**src/rtl/commit_unit.sv**
```systemverilog
// commit_unit
//
// In-order retirement stage behind the reorder buffer's commit port. Each
// accepted entry produces:
//   - a registered register-file writeback (suppressed for rd = x0);
//   - a branch-predictor training update for conditional branches;
//   - on a mispredict, a one-cycle fetch redirect and a multi-cycle
//     clear_branch_out flush of the speculative machinery.
// It also counts retired instructions and mispredicts.
//
// Ports
//   clk_in, rst_in (async, active-high), rdy_in (global enable / stall)
//   rob_to_commit_en_in, instr_id_in, rd_in, rob_pos_in, res_in,
//   jump_en_in, jump_a_in, pc_in, bp_in       : retiring ROB entry
//   rf_wr_en_out, rf_rd_out, rf_res_out,
//   rf_rob_pos_out                            : register-file writeback
//   bp_upd_en_out, bp_upd_pc_out,
//   bp_upd_taken_out                          : predictor training
//   redirect_en_out, redirect_pc_out          : fetch redirect
//   clear_branch_out                          : global flush
//   commit_cnt_out, mispredict_cnt_out        : performance counters
module commit_unit #(
  parameter int ADDR_W       = 32,
  parameter int WORD_W       = 32,
  parameter int REG_IDX_W    = 5,
  parameter int ROB_IDX_W    = 4,
  parameter int INSTR_ID_W   = 6,
  parameter int BR_ID_LO     = 1,
  parameter int BR_ID_HI     = 6,
  parameter int FLUSH_CYCLES = 2
) (
  input  logic                  clk_in,
  input  logic                  rst_in,
  input  logic                  rdy_in,
  input  logic                  rob_to_commit_en_in,
  input  logic [INSTR_ID_W-1:0] instr_id_in,
  input  logic [REG_IDX_W-1:0]  rd_in,
  input  logic [ROB_IDX_W-1:0]  rob_pos_in,
  input  logic [WORD_W-1:0]     res_in,
  input  logic                  jump_en_in,
  input  logic [ADDR_W-1:0]     jump_a_in,
  input  logic [ADDR_W-1:0]     pc_in,
  input  logic                  bp_in,
  output logic                  rf_wr_en_out,
  output logic [REG_IDX_W-1:0]  rf_rd_out,
  output logic [WORD_W-1:0]     rf_res_out,
  output logic [ROB_IDX_W-1:0]  rf_rob_pos_out,
  output logic                  bp_upd_en_out,
  output logic [ADDR_W-1:0]     bp_upd_pc_out,
  output logic                  bp_upd_taken_out,
  output logic                  redirect_en_out,
  output logic [ADDR_W-1:0]     redirect_pc_out,
  output logic                  clear_branch_out,
  output logic [31:0]           commit_cnt_out,
  output logic [31:0]           mispredict_cnt_out
);

  localparam int CNT_W = $clog2(FLUSH_CYCLES + 1);

  localparam logic [0:0] RUN   = 1'b0;
  localparam logic [0:0] FLUSH = 1'b1;

  localparam logic [INSTR_ID_W-1:0] BR_LO     = INSTR_ID_W'(BR_ID_LO);
  localparam logic [INSTR_ID_W-1:0] BR_HI     = INSTR_ID_W'(BR_ID_HI);
  localparam logic [CNT_W-1:0]      FLUSH_LD  = CNT_W'(FLUSH_CYCLES);
  localparam logic [CNT_W-1:0]      CNT_ONE   = CNT_W'(1);

  // Conditional branches occupy a contiguous block of instruction ids.
  function automatic logic is_cond_branch(input logic [INSTR_ID_W-1:0] id);
    return (id >= BR_LO) && (id <= BR_HI);
  endfunction

  // Correct-path address: the resolved target when the instruction
  // redirected, otherwise the fall-through (wraps modulo 2^ADDR_W).
  function automatic logic [ADDR_W-1:0] correct_pc(
    input logic              jump_en,
    input logic [ADDR_W-1:0] jump_a,
    input logic [ADDR_W-1:0] pc
  );
    return jump_en ? jump_a : pc + ADDR_W'(4);
  endfunction

  logic [0:0]           state_q;
  logic [CNT_W-1:0]     flush_cnt_q;

  logic                 wb_vld_p1;
  logic [REG_IDX_W-1:0] wb_rd_p1;
  logic [WORD_W-1:0]    wb_res_p1;
  logic [ROB_IDX_W-1:0] wb_pos_p1;

  logic                 bp_vld_p1;
  logic [ADDR_W-1:0]    bp_pc_p1;
  logic                 bp_taken_p1;

  logic                 redir_vld_p1;
  logic [ADDR_W-1:0]    redir_pc_p1;
  logic                 clear_p1;

  logic [31:0]          commit_cnt_q;
  logic [31:0]          mispredict_cnt_q;

  logic                 accept;
  logic                 mispredict;

  // JALR reports bp=0 / jump_en=1, so it lands here without special casing.
  assign accept     = (state_q == RUN) && rob_to_commit_en_in;
  assign mispredict = accept && (jump_en_in != bp_in);

  // ---- stage p0 -> p1: sample retiring entry, register all outputs ----
  always_ff @(posedge clk_in or posedge rst_in) begin
    if (rst_in) begin
      state_q          <= RUN;
      flush_cnt_q      <= '0;
      wb_vld_p1        <= 1'b0;
      wb_rd_p1         <= '0;
      wb_res_p1        <= '0;
      wb_pos_p1        <= '0;
      bp_vld_p1        <= 1'b0;
      bp_pc_p1         <= '0;
      bp_taken_p1      <= 1'b0;
      redir_vld_p1     <= 1'b0;
      redir_pc_p1      <= '0;
      clear_p1         <= 1'b0;
      commit_cnt_q     <= '0;
      mispredict_cnt_q <= '0;
    end else if (rdy_in) begin
      wb_vld_p1    <= 1'b0;
      bp_vld_p1    <= 1'b0;
      redir_vld_p1 <= 1'b0;

      if (accept) begin
        commit_cnt_q <= commit_cnt_q + 32'd1;

        if (rd_in != '0) begin
          wb_vld_p1 <= 1'b1;
          wb_rd_p1  <= rd_in;
          wb_res_p1 <= res_in;
          wb_pos_p1 <= rob_pos_in;
        end

        if (is_cond_branch(instr_id_in)) begin
          bp_vld_p1   <= 1'b1;
          bp_pc_p1    <= pc_in;
          bp_taken_p1 <= jump_en_in;
        end
      end

      if (mispredict) begin
        redir_vld_p1     <= 1'b1;
        redir_pc_p1      <= correct_pc(jump_en_in, jump_a_in, pc_in);
        clear_p1         <= 1'b1;
        flush_cnt_q      <= FLUSH_LD;
        state_q          <= FLUSH;
        mispredict_cnt_q <= mispredict_cnt_q + 32'd1;
      end

      // Wrong-path entries presented during FLUSH are simply not accepted.
      // The counter value at the edge decides whether clear survives it.
      if (state_q == FLUSH) begin
        if (flush_cnt_q > CNT_ONE) begin
          flush_cnt_q <= flush_cnt_q - CNT_ONE;
        end else begin
          flush_cnt_q <= '0;
          clear_p1    <= 1'b0;
          state_q     <= RUN;
        end
      end
    end
  end

  assign rf_wr_en_out       = wb_vld_p1;
  assign rf_rd_out          = wb_rd_p1;
  assign rf_res_out         = wb_res_p1;
  assign rf_rob_pos_out     = wb_pos_p1;
  assign bp_upd_en_out      = bp_vld_p1;
  assign bp_upd_pc_out      = bp_pc_p1;
  assign bp_upd_taken_out   = bp_taken_p1;
  assign redirect_en_out    = redir_vld_p1;
  assign redirect_pc_out    = redir_pc_p1;
  assign clear_branch_out   = clear_p1;
  assign commit_cnt_out     = commit_cnt_q;
  assign mispredict_cnt_out = mispredict_cnt_q;

endmodule

```
**config.mk**
```make
export PLATFORM = asap7
export DESIGN_NAME = commit_unit
export DESIGN_NICKNAME = d
export VERILOG_FILES = /design/src/rtl/commit_unit.sv
export SDC_FILE = /design/constraint.sdc
export NUM_CORES = 1
export LEC_CHECK = 0
export BUFFER_PORTS_ARGS = -buffer_cell BUFx4_ASAP7_75t_R
export CAP_MARGIN = 20
export CORE_AREA = 1 1 17.2 17.4
export CORNER = WC
export DETAILED_ROUTE_END_ITERATION = 16
export DIE_AREA = 0 0 18.2 18.4
export GPL_ROUTABILITY_DRIVEN = 0
export PLACE_DENSITY = 0.79
export SLEW_MARGIN = 30
export SYNTH_ARGS = -nofsm -noshare
export SYNTH_HDL_FRONTEND = slang
export SYNTH_SLANG_ARGS = --single-unit
```
**constraint.sdc**
```tcl
# times in ps, capacitances in fF
create_clock -name clk_in -period 1251 [get_ports clk_in]
set_clock_uncertainty 20 [all_clocks]
set_input_delay 187.65 -clock clk_in [delete_from_list [all_inputs] [get_ports clk_in]]
set_output_delay 187.65 -clock clk_in [all_outputs]
set_load 1 [all_outputs]
```
## Word level (Yosys, flattened, before mapping)

Index checks and enable logic that the tools add are counted.

- Bits in registers: 177
- Output and inout bits: 174

- Add/subtract/negate cells: 4
- Magnitude comparators: 3
- Equality and inequality tests: 1
- Mux-type cells: 15
- Bitwise gates (word level): 1
- Reduce and logical (&&, ||, !) cells: 10

Operators with widths:

| kind | number |
|---|---|
| 32-bit by 1-bit adder with 32-bit output, second input constant | 2 |
| 32-bit by 3-bit adder with 32-bit output, second input constant | 1 |
| 32-bit 2-to-1 mux | 1 |
| 1-bit 2-to-1 mux | 11 |
| 6-bit by 1-bit >= comparator with 1-bit output, second input constant | 1 |
| 6-bit by 3-bit less-or-equal comparator with 1-bit output, second input constant | 1 |
| 2-bit 2-to-1 mux | 3 |
| 2-bit AND reduction | 3 |
| 3-bit AND reduction | 2 |
| 5-bit nonzero test | 1 |
| 1-bit logical AND | 3 |
| 2-bit by 1-bit > comparator with 1-bit output, second input constant | 1 |
| 2-bit nonzero test | 1 |
| 2-bit by 1-bit subtractor with 2-bit output, second input constant | 1 |
| 1-bit != test | 1 |
| 1-bit inverter | 1 |

## Depth between registers and ports, before layout

Gate-level depths: netlist of run 1.

- Depth in word-level cells: 6
- Mapped depth: 8

## Least setup slack after synthesis of run 1

Ideal clock, no wire load.

- Path kind: input -> register
- Start: in pc_in[2]
- End: reg redir_pc_p1[25], in the netlist redirect_pc_out[25]
- Data arrival time: 491.9 ps
- Path slack: 705.8 ps
- Stages on the path: 8
- Cell sequence: BUFx6f AND4x1 BUFx3 AND3x1 BUFx3 AND5x1 OA211x2 BUFx2

- Word-level cells in the longest chain between the ends: 2

RTL lines:

| item | RTL line | RTL |
|---|---|---|
| start: declaration | 42 | `input logic [ADDR_W-1:0] pc_in,` |
| 32-bit by 3-bit adder with 32-bit output | 80 | `return jump_en ? jump_a : pc + ADDR_W'(4);` |
| 32-bit 2-to-1 mux | 80 |  |
| end signal: assignment | 150 | `redir_pc_p1 <= correct_pc(jump_en_in, jump_a_in, pc_in);` |
| end: declaration | 96 | `logic [ADDR_W-1:0] redir_pc_p1;` |

Every way passes these cells.
A chain may end at the register's enable or synchronous reset.

## Worst setup path after layout of run 1

- Start: in jump_en_in
- End: reg redir_pc_p1[19], in the netlist redirect_pc_out[19]

- Word-level cells in the longest chain between the ends: 3

RTL lines:

| item | RTL line | RTL |
|---|---|---|
| start: declaration | 40 | `input logic jump_en_in,` |
| 1-bit != test | 107 | `assign mispredict = accept && (jump_en_in != bp_in);` |
| 1-bit logical AND | 107 |  |
| 2-bit AND reduction (no line) | n/a |  |

Parallel ways exist; a longest one is shown, timed or not.

==> flow_summary_export.csv, run 1 <==
group,metric,value,unit
run_status,status,"finished clean",
critical_path,critPathMaxFanout,40,
critical_path,reg2reg_to,"rf_rob_pos_out[1]$_DFFE_PP0P_",
flow_run,cap_viol_max_count,0,
yosys,synth-seq-cells,177,
yosys,netlist.area_leader.share,0.475,
sta,final-max-slew-violation-count,0,
yosys,synth.most_common_cell,"INVx1",
cts,clkTransAtPathRegs,28,ps
yosys,yosys-top-cells-area,"DFFASRHQNx1 (48%), OA21x2 (6.1%), INVx1 (5.9%), XNOR2x2 (5.8%), AO21x1 (4.0%)",
final_layout,finalInstanceArea,186,um2
final_layout,num_antenna_cells,0,
critical_path,worst_r2r_startpoint,"state_q$_DFFE_PP0P_",
cts,holdBufCountCts,0,
final_layout,drive_gt1_frac,0.382,
sta,setup_ws,660,ps
sta,max_freq,1.69,GHz
grt,grt_max_degree,86,
cts,clk_latency,127,ps
floorplan,rows,60,
floorplan,pin_count,291,
critical_path,cp-startpoint,"jump_en_in",
placed_design,dpl-instance-area,178,um2
sta,fin_crit,591,ps
grt,grt_overflow,0,
floorplan,die_area,335,um2
final_layout,area_growth,31.5,%
critical_path,crit_type,"input pin to flip-flop",
yosys,yosysWarnings,1,
critical_path,endpoint_kind,"flip-flop",
placed_design,pre_cts_ws,538,ps
sta,finalCritPeriodShare,0.472,
drt,dr.pass1.iters,4,
placed_design,hpwl,2.51,mm
critical_path,arrival,657,ps
grt,grt_first_pass_wirelength,5.16,mm
critical_path,reg2regPathDepth,5,
yosys,syn_avg_cell_area,0.142,um2
yosys,synth_seq_area_share,0.475,
cts,cts_num_sinks,177,
placed_design,io_buffers,290,
drt,viasPerCell,6.93,
critical_path,crit_required,1317,ps
floorplan,die_h,18.4,um
cts,clk_path_buf_depth,2,
power,vdd_drop_max,1770,uV
drt,vias,10800,
critical_path,startpoint_type,"input pin",
drt,routed_wl,3.33,mm
cts,numCtsBuffers,17,
final_layout,nNetsFinal,1550,
cts,ctsResizeCount,0,
power,leakage,2.03,uW
drt,ant_nets,0,
sta,worst_slew_pin_slew,201,ps
placed_design,placed_cells,1520,
cts,cts_root_buf,"BUFx4",
cts,cts_setup_buffers,0,
yosys,async_reset_ff_frac,1.00,
yosys,netlist_area,141,um2
yosys,yosysTopAreaCell,"DFFASRHQNx1",
critical_path,rrSetupSlack,664,ps
yosys,yosys-top-cells-count,"INVx1 (192), DFFASRHQNx1 (177), OA21x2 (85), AO21x1 (64), BUFx2 (55)",
drt,drc,0,
yosys,yosys_most_used_dff,"DFFASRHQNx1",
critical_path,crit_path_end,"redirect_pc_out[19]$_DFFE_PP0P_",
cts,cts_tree,"built",
sta,setup_tns,0,ps
sta,maxSlewHeadroom,0.371,
drt,drtIter0Drc,258,
yosys,synth.distinct_cells,36,
drt,routedWlPerCell,2.13,um
sta,rsz0062_at_grt,"no",
final_layout,final_cells,1564,
cts,htree_levels,4,
yosys,synthCells,993,
floorplan,start_util,0.540,
grt,grt.total_usage,0.118,
floorplan,core,262,um2
sta,hold_viol_final,0,
power,p_per_area,2640,mW/mm2
worst_hold_path,hold_class,"input pin to async pin",
sta,setup_viol,0,
grt,grt_pass1_vias,9940,
floorplan,die_x,18.2,um
[cells in the final DEF (no fill, tap or decap), drive strengths merged, types with 3 or more instances in the layout]
cell type  Yosys  final
AND4          28     28
OR3           41     41
OR2           17     17
OA211         19     19
BUF           70    333
XOR2           7      7
NOR2          12     12
AO21          64     64
OR4           58     58
DFFASRHQN    177    177
NOR3           7      7
OA21          85     85
NAND2         47     47
TIEHI          1    177
AND2          15     15
XNOR2         61     61
OR5           24     24
OAI21         14     14
NAND3          4      4
AND3          15     15
AND5          15     15
INV          193    202
AOI21         12     12
AO22           3      3
CKINVDC        0      3
[metal layers]
metal,global-route usage,routed length (um),part of all wire,up-vias
M3,0.225,1570,0.47,888
M4,0.0456,508,0.15,163
M7,0,0,0,-
M2,0.282,1110,0.33,5788
M1,-,-,-,4000
M5,0.0355,141,0.042,2
M6,0,1,0.00030,0
[cells by family after synthesis]
kind of cell	after synthesis	synth area share
buffers and inverters	263	0.100
AO/OA/AOI/OAI	201	0.146
other	1	0.000310
flip-flops	177	0.475
AND/OR/NAND/NOR	283	0.200
XOR/XNOR	68	0.0783
[layout make-up]
| type | count | area (um2) |
|---|---|---|
| Fill cell | 1395 | 76.0 |
| Tap cell | 120 | 3.50 |
| Inverter | 193 | 8.51 |
| Clock buffer | 18 | 3.57 |
| Clock inverter | 12 | 1.87 |
| Tie cell | 177 | 7.74 |
| Multi-Input combinational cell | 552 | 59.9 |
| Timing Repair Buffer | 315 | 33.4 |
| Sequential cell | 177 | 67.1 |
[stage by stage]
step	utilization	power (uW)	hold WS [ps]
after floorplan	-	306	60.0
after global placement	0.677	384	63.4
after detailed placement	0.679	386	64.5
after CTS	0.700	490	64.2
after global routing	0.710	506	52.7
final	0.710	490	60.7
[power breakdown]
part	leakage [uW]	total, uW	internal [uW]	switching, uW
combinational	1.49	195	118	75.8
clock	0.0948	104	51.6	52.6
sequential	0.450	190	171	18.2
total	2.03	490	341	147
[critical path, stage by stage]
cell and delay, ps:
BUFx4 69, XOR2x2 90, NAND2x1 81, BUFx2 106, OR5x1 62, AND4x1 46
[worst min path at each step]
stage | end | slack (ps) | depth (start not counted)
after floorplan | bp_upd_en_out$_DFFE_PP0P_ | 60 | 1
after global placement | rf_wr_en_out$_DFFE_PP0P_ | 63 | 1
after detailed placement | redirect_pc_out[7]$_DFFE_PP0P_ | 64 | 1
after CTS | redirect_pc_out[7]$_DFFE_PP0P_ | 64 | 1
after global routing | rf_res_out[0]$_DFFE_PP0P_ | 53 | 2
final | rf_res_out[0]$_DFFE_PP0P_ | 61 | 2
[registers in the layout (all words and copies together), names as in the netlist]
register	flops
bp_upd_pc_out	32
commit_cnt_out	32
mispredict_cnt_out	32
redirect_pc_out	32
rf_res_out	32
rf_rd_out	5
rf_rob_pos_out	4
flush_cnt_q	2
bp_upd_en_out	1
bp_upd_taken_out	1
clear_branch_out	1
redirect_en_out	1
rf_wr_en_out	1
state_q	1
Note: power is estimated with default switching activity, not from simulation.
==> inputs of run 2 (changes only) <==
- CORE_AREA: 1 1 17.2 17.4 -> 1 1 18.1 18.3
- DIE_AREA: 0 0 18.2 18.4 -> 0 0 19.1 19.3
- PLACE_DENSITY: 0.79 -> 0.75
- clock period: 1251 -> 486 ps (I/O delays scaled with it)
==> flow_summary_export.csv, run 2 (synthesis results as in run 1) <==
group,metric,value,unit
power,vdd_drop_max,2560,uV
power,pwr-share-clk,0.213,
cts,clkTransAtPathRegs,26,ps
final_layout,multi_input_area,59.9,um2
final_layout,fillers,1429,
critical_path,crit_type,"flip-flop to flip-flop",
floorplan,start_util,0.486,
floorplan,pin_count,291,
drt,vias,11800,
sta,hold_viol_final,0,
critical_path,reg2regPathDepth,5,
drt,routedWlPerCell,2.11,um
sta,fin_crit,465,ps
final_layout,layout_common_cells,"BUFx4 (291), INVx1 (190), BUFx2 (183)",
power,sw_frac_of_total,0.302,
cts,clk_path_buf_depth,2,
final_layout,layout_commonest_cell,"BUFx4",
floorplan,die_h,19.3,um
critical_path,critPathMaxFanout,18,
grt,grt.total_usage,0.121,
placed_design,io_buffers,290,
flow_run,cap_viol_max_count,0,
drt,drc,0,
power,p_int,896,uW
sta,setup_ws,21.2,ps
final_layout,nNetsFinal,1730,
worst_hold_path,hold_class,"input pin to flip-flop",
critical_path,crit_required,560,ps
sta,finalCritPeriodShare,0.956,
cts,numCtsBuffers,17,
cts,clk_latency,128,ps
drt,drtIter0Drc,405,
sta,final-max-slew-violation-count,0,
final_layout,area_growth,40.5,%
grt,grt_max_degree,91,
floorplan,die_x,19.1,um
sta,rsz0062_at_grt,"no",
sta,setup_tns,0,ps
power,p_switching,389,uW
critical_path,cp-startpoint,"commit_cnt_out[8]$_DFFE_PP0P_",
sta,setup_viol,0,
placed_design,pre_cts_ws,23.5,ps
critical_path,endpoint_kind,"flip-flop",
final_layout,drive_gt1_frac,0.451,
critical_path,rrSetupSlack,21,ps
floorplan,core,290,um2
cts,cts_tree,"built",
floorplan,rows,63,
final_layout,num_antenna_cells,0,
grt,grt_first_pass_wirelength,5.68,mm
drt,dr.pass1.iters,4,
placed_design,hpwl,2.67,mm
critical_path,startpoint_type,"flip-flop",
critical_path,crit_path_end,"commit_cnt_out[31]$_DFFE_PP0P_",
grt,grt_overflow,0,
power,p_per_area,6490,mW/mm2
sta,maxSlewHeadroom,0.489,
final_layout,ff_latch_area,67.1,um2
critical_path,reg2reg_to,"commit_cnt_out[31]$_DFFE_PP0P_",
drt,routed_wl,3.70,mm
drt,viasPerCell,6.76,
critical_path,worst_r2r_startpoint,"commit_cnt_out[8]$_DFFE_PP0P_",
critical_path,arrival,539,ps
grt,grt_pass1_vias,11000,
sta,worst_slew_pin_slew,164,ps
cts,cts_num_sinks,177,
cts,htree_levels,4,
sta,hold_ws,7.22,ps
run_status,status,"finished clean",
power,comb_power_share,0.410,
power,fin_total_pwr,1290,uW
drt,ant_nets,0,
power,leakage,2.21,uW
floorplan,die_area,369,um2
cts,cts_root_buf,"BUFx4",
power,pwr-share-seq,0.377,
sta,max_freq,2.15,GHz
[run 2: metrics by stage]
step / utilization / instance area [um2] / std cells
after floorplan: - / 149 / 1169
after global placement: 0.623 / 181 / 1562
after detailed placement: 0.624 / 181 / 1564
after CTS: 0.677 / 197 / 1735
after global routing: 0.683 / 198 / 1751
final: 0.683 / 198 / 1751
[run 2: area by class of cell]
| class | instances | area share |
|---|---|---|
| Tap cell | 126 | 0.0185 |
| Inverter | 193 | 0.0432 |
| Timing Repair Buffer | 495 | 0.232 |
| Clock buffer | 19 | 0.0187 |
| Tie cell | 177 | 0.0390 |
| Multi-Input combinational cell | 552 | 0.302 |
| Clock inverter | 12 | 0.00838 |
| Sequential cell | 177 | 0.338 |
[run 2: worst min-delay path by stage]
| stage | startpoint | to | slack, ps | cells past startpoint |
|---|---|---|---|---|
| finish | rdy_in | state_q$_DFFE_PP0P_ | 7 | 4 |
| global route | jump_a_in[3] | redirect_pc_out[3]$_DFFE_PP0P_ | 0.1 | 3 |
| CTS | pc_in[27] | bp_upd_pc_out[27]$_DFFE_PP0P_ | 0.08 | 3 |
| detailed placement | redirect_en_out$_DFFE_PP0P_ | redirect_en_out$_DFFE_PP0P_ | 64 | 1 |
| global placement | redirect_en_out$_DFFE_PP0P_ | redirect_en_out$_DFFE_PP0P_ | 63 | 1 |
| floorplan | bp_upd_en_out$_DFFE_PP0P_ | bp_upd_en_out$_DFFE_PP0P_ | 60 | 1 |
[run 2: per-layer routing]
layer  wire length [um]  vias up  global-route usage
M1                    -     4355                   -
M2                 1230     6364               0.266
M3                 1790      947               0.242
M4                  494      175              0.0464
M5                  186        0              0.0409
M6                    0        0                   0
M7                    0        -                   0
[run 2: critical path, cell delays in order (launching register included)]
cell and delay (ps):
DFFASRHQNx1 103, OR4x1 62, OR5x1 78, BUFx6f 41, OR5x1 78, XNOR2x2 46
[run 2: what timing repair did]
item / 4_1_cts / 5_1_grt
hold buffers: 140 / 14
setup buffers: 0 / 0
gates resized for setup: 0 / 0
endpoints found under the hold margin: 169 / 21
[run 2: power groups by stage]
| stage | combinational, uW | sequential, uW | clock, uW |
|---|---|---|---|
| 2_1_floorplan | 294 | 489 | 0 |
| 3_3_place_gp | 503 | 491 | 0 |
| 3_5_place_dp | 508 | 492 | 0 |
| 4_1_cts | 525 | 485 | 276 |
| 5_1_grt | 554 | 490 | 287 |
| 6_report | 528 | 485 | 274 |
==> inputs of run 3 (changes only) <==
- RECOVER_POWER: default -> 100
==> flow_summary_export.csv, run 3 (synthesis results as in run 1) <==
group,metric,value,unit
sta,rsz0062_at_grt,"no",
drt,ant_nets,0,
cts,htree_levels,4,
final_layout,nNetsFinal,1730,
grt,grt_max_degree,91,
critical_path,crit_required,560,ps
placed_design,pre_cts_ws,23.5,ps
power,p_switching,388,uW
cts,holdBufCountCts,140,
sta,worst_slew_pin_slew,182,ps
drt,routedWlPerCell,2.11,um
power,leakage,2.20,uW
flow_run,cap_viol_max_count,0,
sta,hold_ws,7.16,ps
floorplan,start_util,0.486,
floorplan,core,290,um2
cts,numCtsBuffers,17,
grt,grt_use_m2,0.266,
floorplan,pin_count,291,
power,comb_power_share,0.409,
sta,setup_viol,0,
grt,grt_most_used_layer,"M2",
floorplan,die_h,19.3,um
cts,cts_setup_buffers,0,
drt,dr.pass1.iters,4,
drt,vias,11800,
grt,grt_use_m4,0.0464,
grt,grt.total_usage,0.121,
grt,grt_pass1_vias,11000,
cts,clk_path_buf_depth,2,
power,vdd_drop_max,2560,uV
grt,global_route.usage.m3,0.242,
power,sw_frac_of_total,0.302,
cts,cts_root_buf,"BUFx4",
final_layout,layout_commonest_cell,"BUFx4",
sta,maxSlewHeadroom,0.432,
cts,ctsResizeCount,0,
power,pwr-share-seq,0.378,
sta,max_freq,2.15,GHz
run_status,status,"finished clean",
sta,final-max-slew-violation-count,0,
placed_design,io_buffers,290,
critical_path,arrival,539,ps
grt,grt_first_pass_wirelength,5.68,mm
power,p_per_area,6500,mW/mm2
critical_path,critPathMaxFanout,18,
final_layout,layout_common_cells,"BUFx4 (291), BUFx2 (192), INVx1 (191)",
critical_path,endpoint_kind,"flip-flop",
cts,clk_latency,128,ps
grt,grt_overflow,0,
floorplan,die_area,369,um2
drt,viasPerCell,6.76,
sta,setup_tns,0,ps
critical_path,startpoint_type,"flip-flop",
final_layout,area_growth,40.1,%
sta,fin_crit,465,ps
floorplan,die_x,19.1,um
worst_hold_path,hold_class,"input pin to flip-flop",
power,p_int,895,uW
drt,routed_wl,3.70,mm
placed_design,hpwl,2.67,mm
floorplan,rows,63,
power,fin_total_pwr,1290,uW
final_layout,drive_gt1_frac,0.450,
cts,cts_tree,"built",
sta,hold_viol_final,0,
cts,clkTransAtPathRegs,26,ps
sta,finalCritPeriodShare,0.957,
drt,drc,0,
final_layout,num_antenna_cells,0,
sta,setup_ws,21.1,ps
critical_path,crit_type,"flip-flop to flip-flop",
cts,cts_num_sinks,177,
drt,drtIter0Drc,402,
power,pwr-share-clk,0.213,
==> run 3: cell count changes in the layout (fill, tap and decap cells not counted) <==
cell and delta:
BUFx5 -4, BUFx3 -2, BUFx2 +9, BUFx6f -3, INVx1 +1, INVx8 -1
==> run 3: worst paths after layout <==
kind                            depth (start not counted)                        endpoint                     startpoint  slack [ps]
worst max-delay path                                    5  commit_cnt_out[31]$_DFFE_PP0P_  commit_cnt_out[8]$_DFFE_PP0P_          21
worst min-delay path                                    4             state_q$_DFFE_PP0P_                         rdy_in           7
worst max register to register                          5  commit_cnt_out[31]$_DFFE_PP0P_  commit_cnt_out[8]$_DFFE_PP0P_          21
worst min register to register                          1     redirect_en_out$_DFFE_PP0P_    redirect_en_out$_DFFE_PP0P_          64
max in group asynchronous                               8  commit_cnt_out[18]$_DFFE_PP0P_                         rst_in         125
min in group asynchronous                               5       rf_res_out[3]$_DFFE_PP0P_                         rst_in          55
==> run 3: layer usage <==
layer,vias up,wire [um]
M2,6341,1220
M3,962,1790
M7,-,0
M6,0,0
M1,4356,-
M4,179,499
M5,0,186
==> run 3: area by class of cell <==
type	count	area, um2
multi-input cells	552	59.9
flip-flops and latches	177	67.1
clock inverters	12	1.66
clock buffers	19	3.72
inverters	193	8.47
well taps	126	3.67
tie cells	177	7.74
fillers	1440	92.4
repair buffers	495	45.6
==> run 3: power by group through the flow <==
stage / Combinational [uW] / Clock, uW / Sequential [uW]
after floorplan: 294 / 0 / 489
final: 526 / 274 / 485
after CTS: 525 / 276 / 485
after global routing: 553 / 287 / 490
after detailed placement: 508 / 0 / 492
after global placement: 503 / 0 / 491
==> run 3: worst max-delay path, stage by stage (launching register included) <==
cell         delay, ps
DFFASRHQNx1        103
OR4x1               62
OR5x1               78
BUFx6f              41
OR5x1               78
XNOR2x2             46
==> run 3: metrics by stage <==
| step | cells | area (um2) | util |
|---|---|---|---|
| global placement | 1562 | 181 | 0.623 |
| finish | 1751 | 198 | 0.682 |
| CTS | 1735 | 197 | 0.677 |
| floorplan | 1169 | 149 | - |
| detailed placement | 1564 | 181 | 0.624 |
| global route | 1751 | 198 | 0.682 |
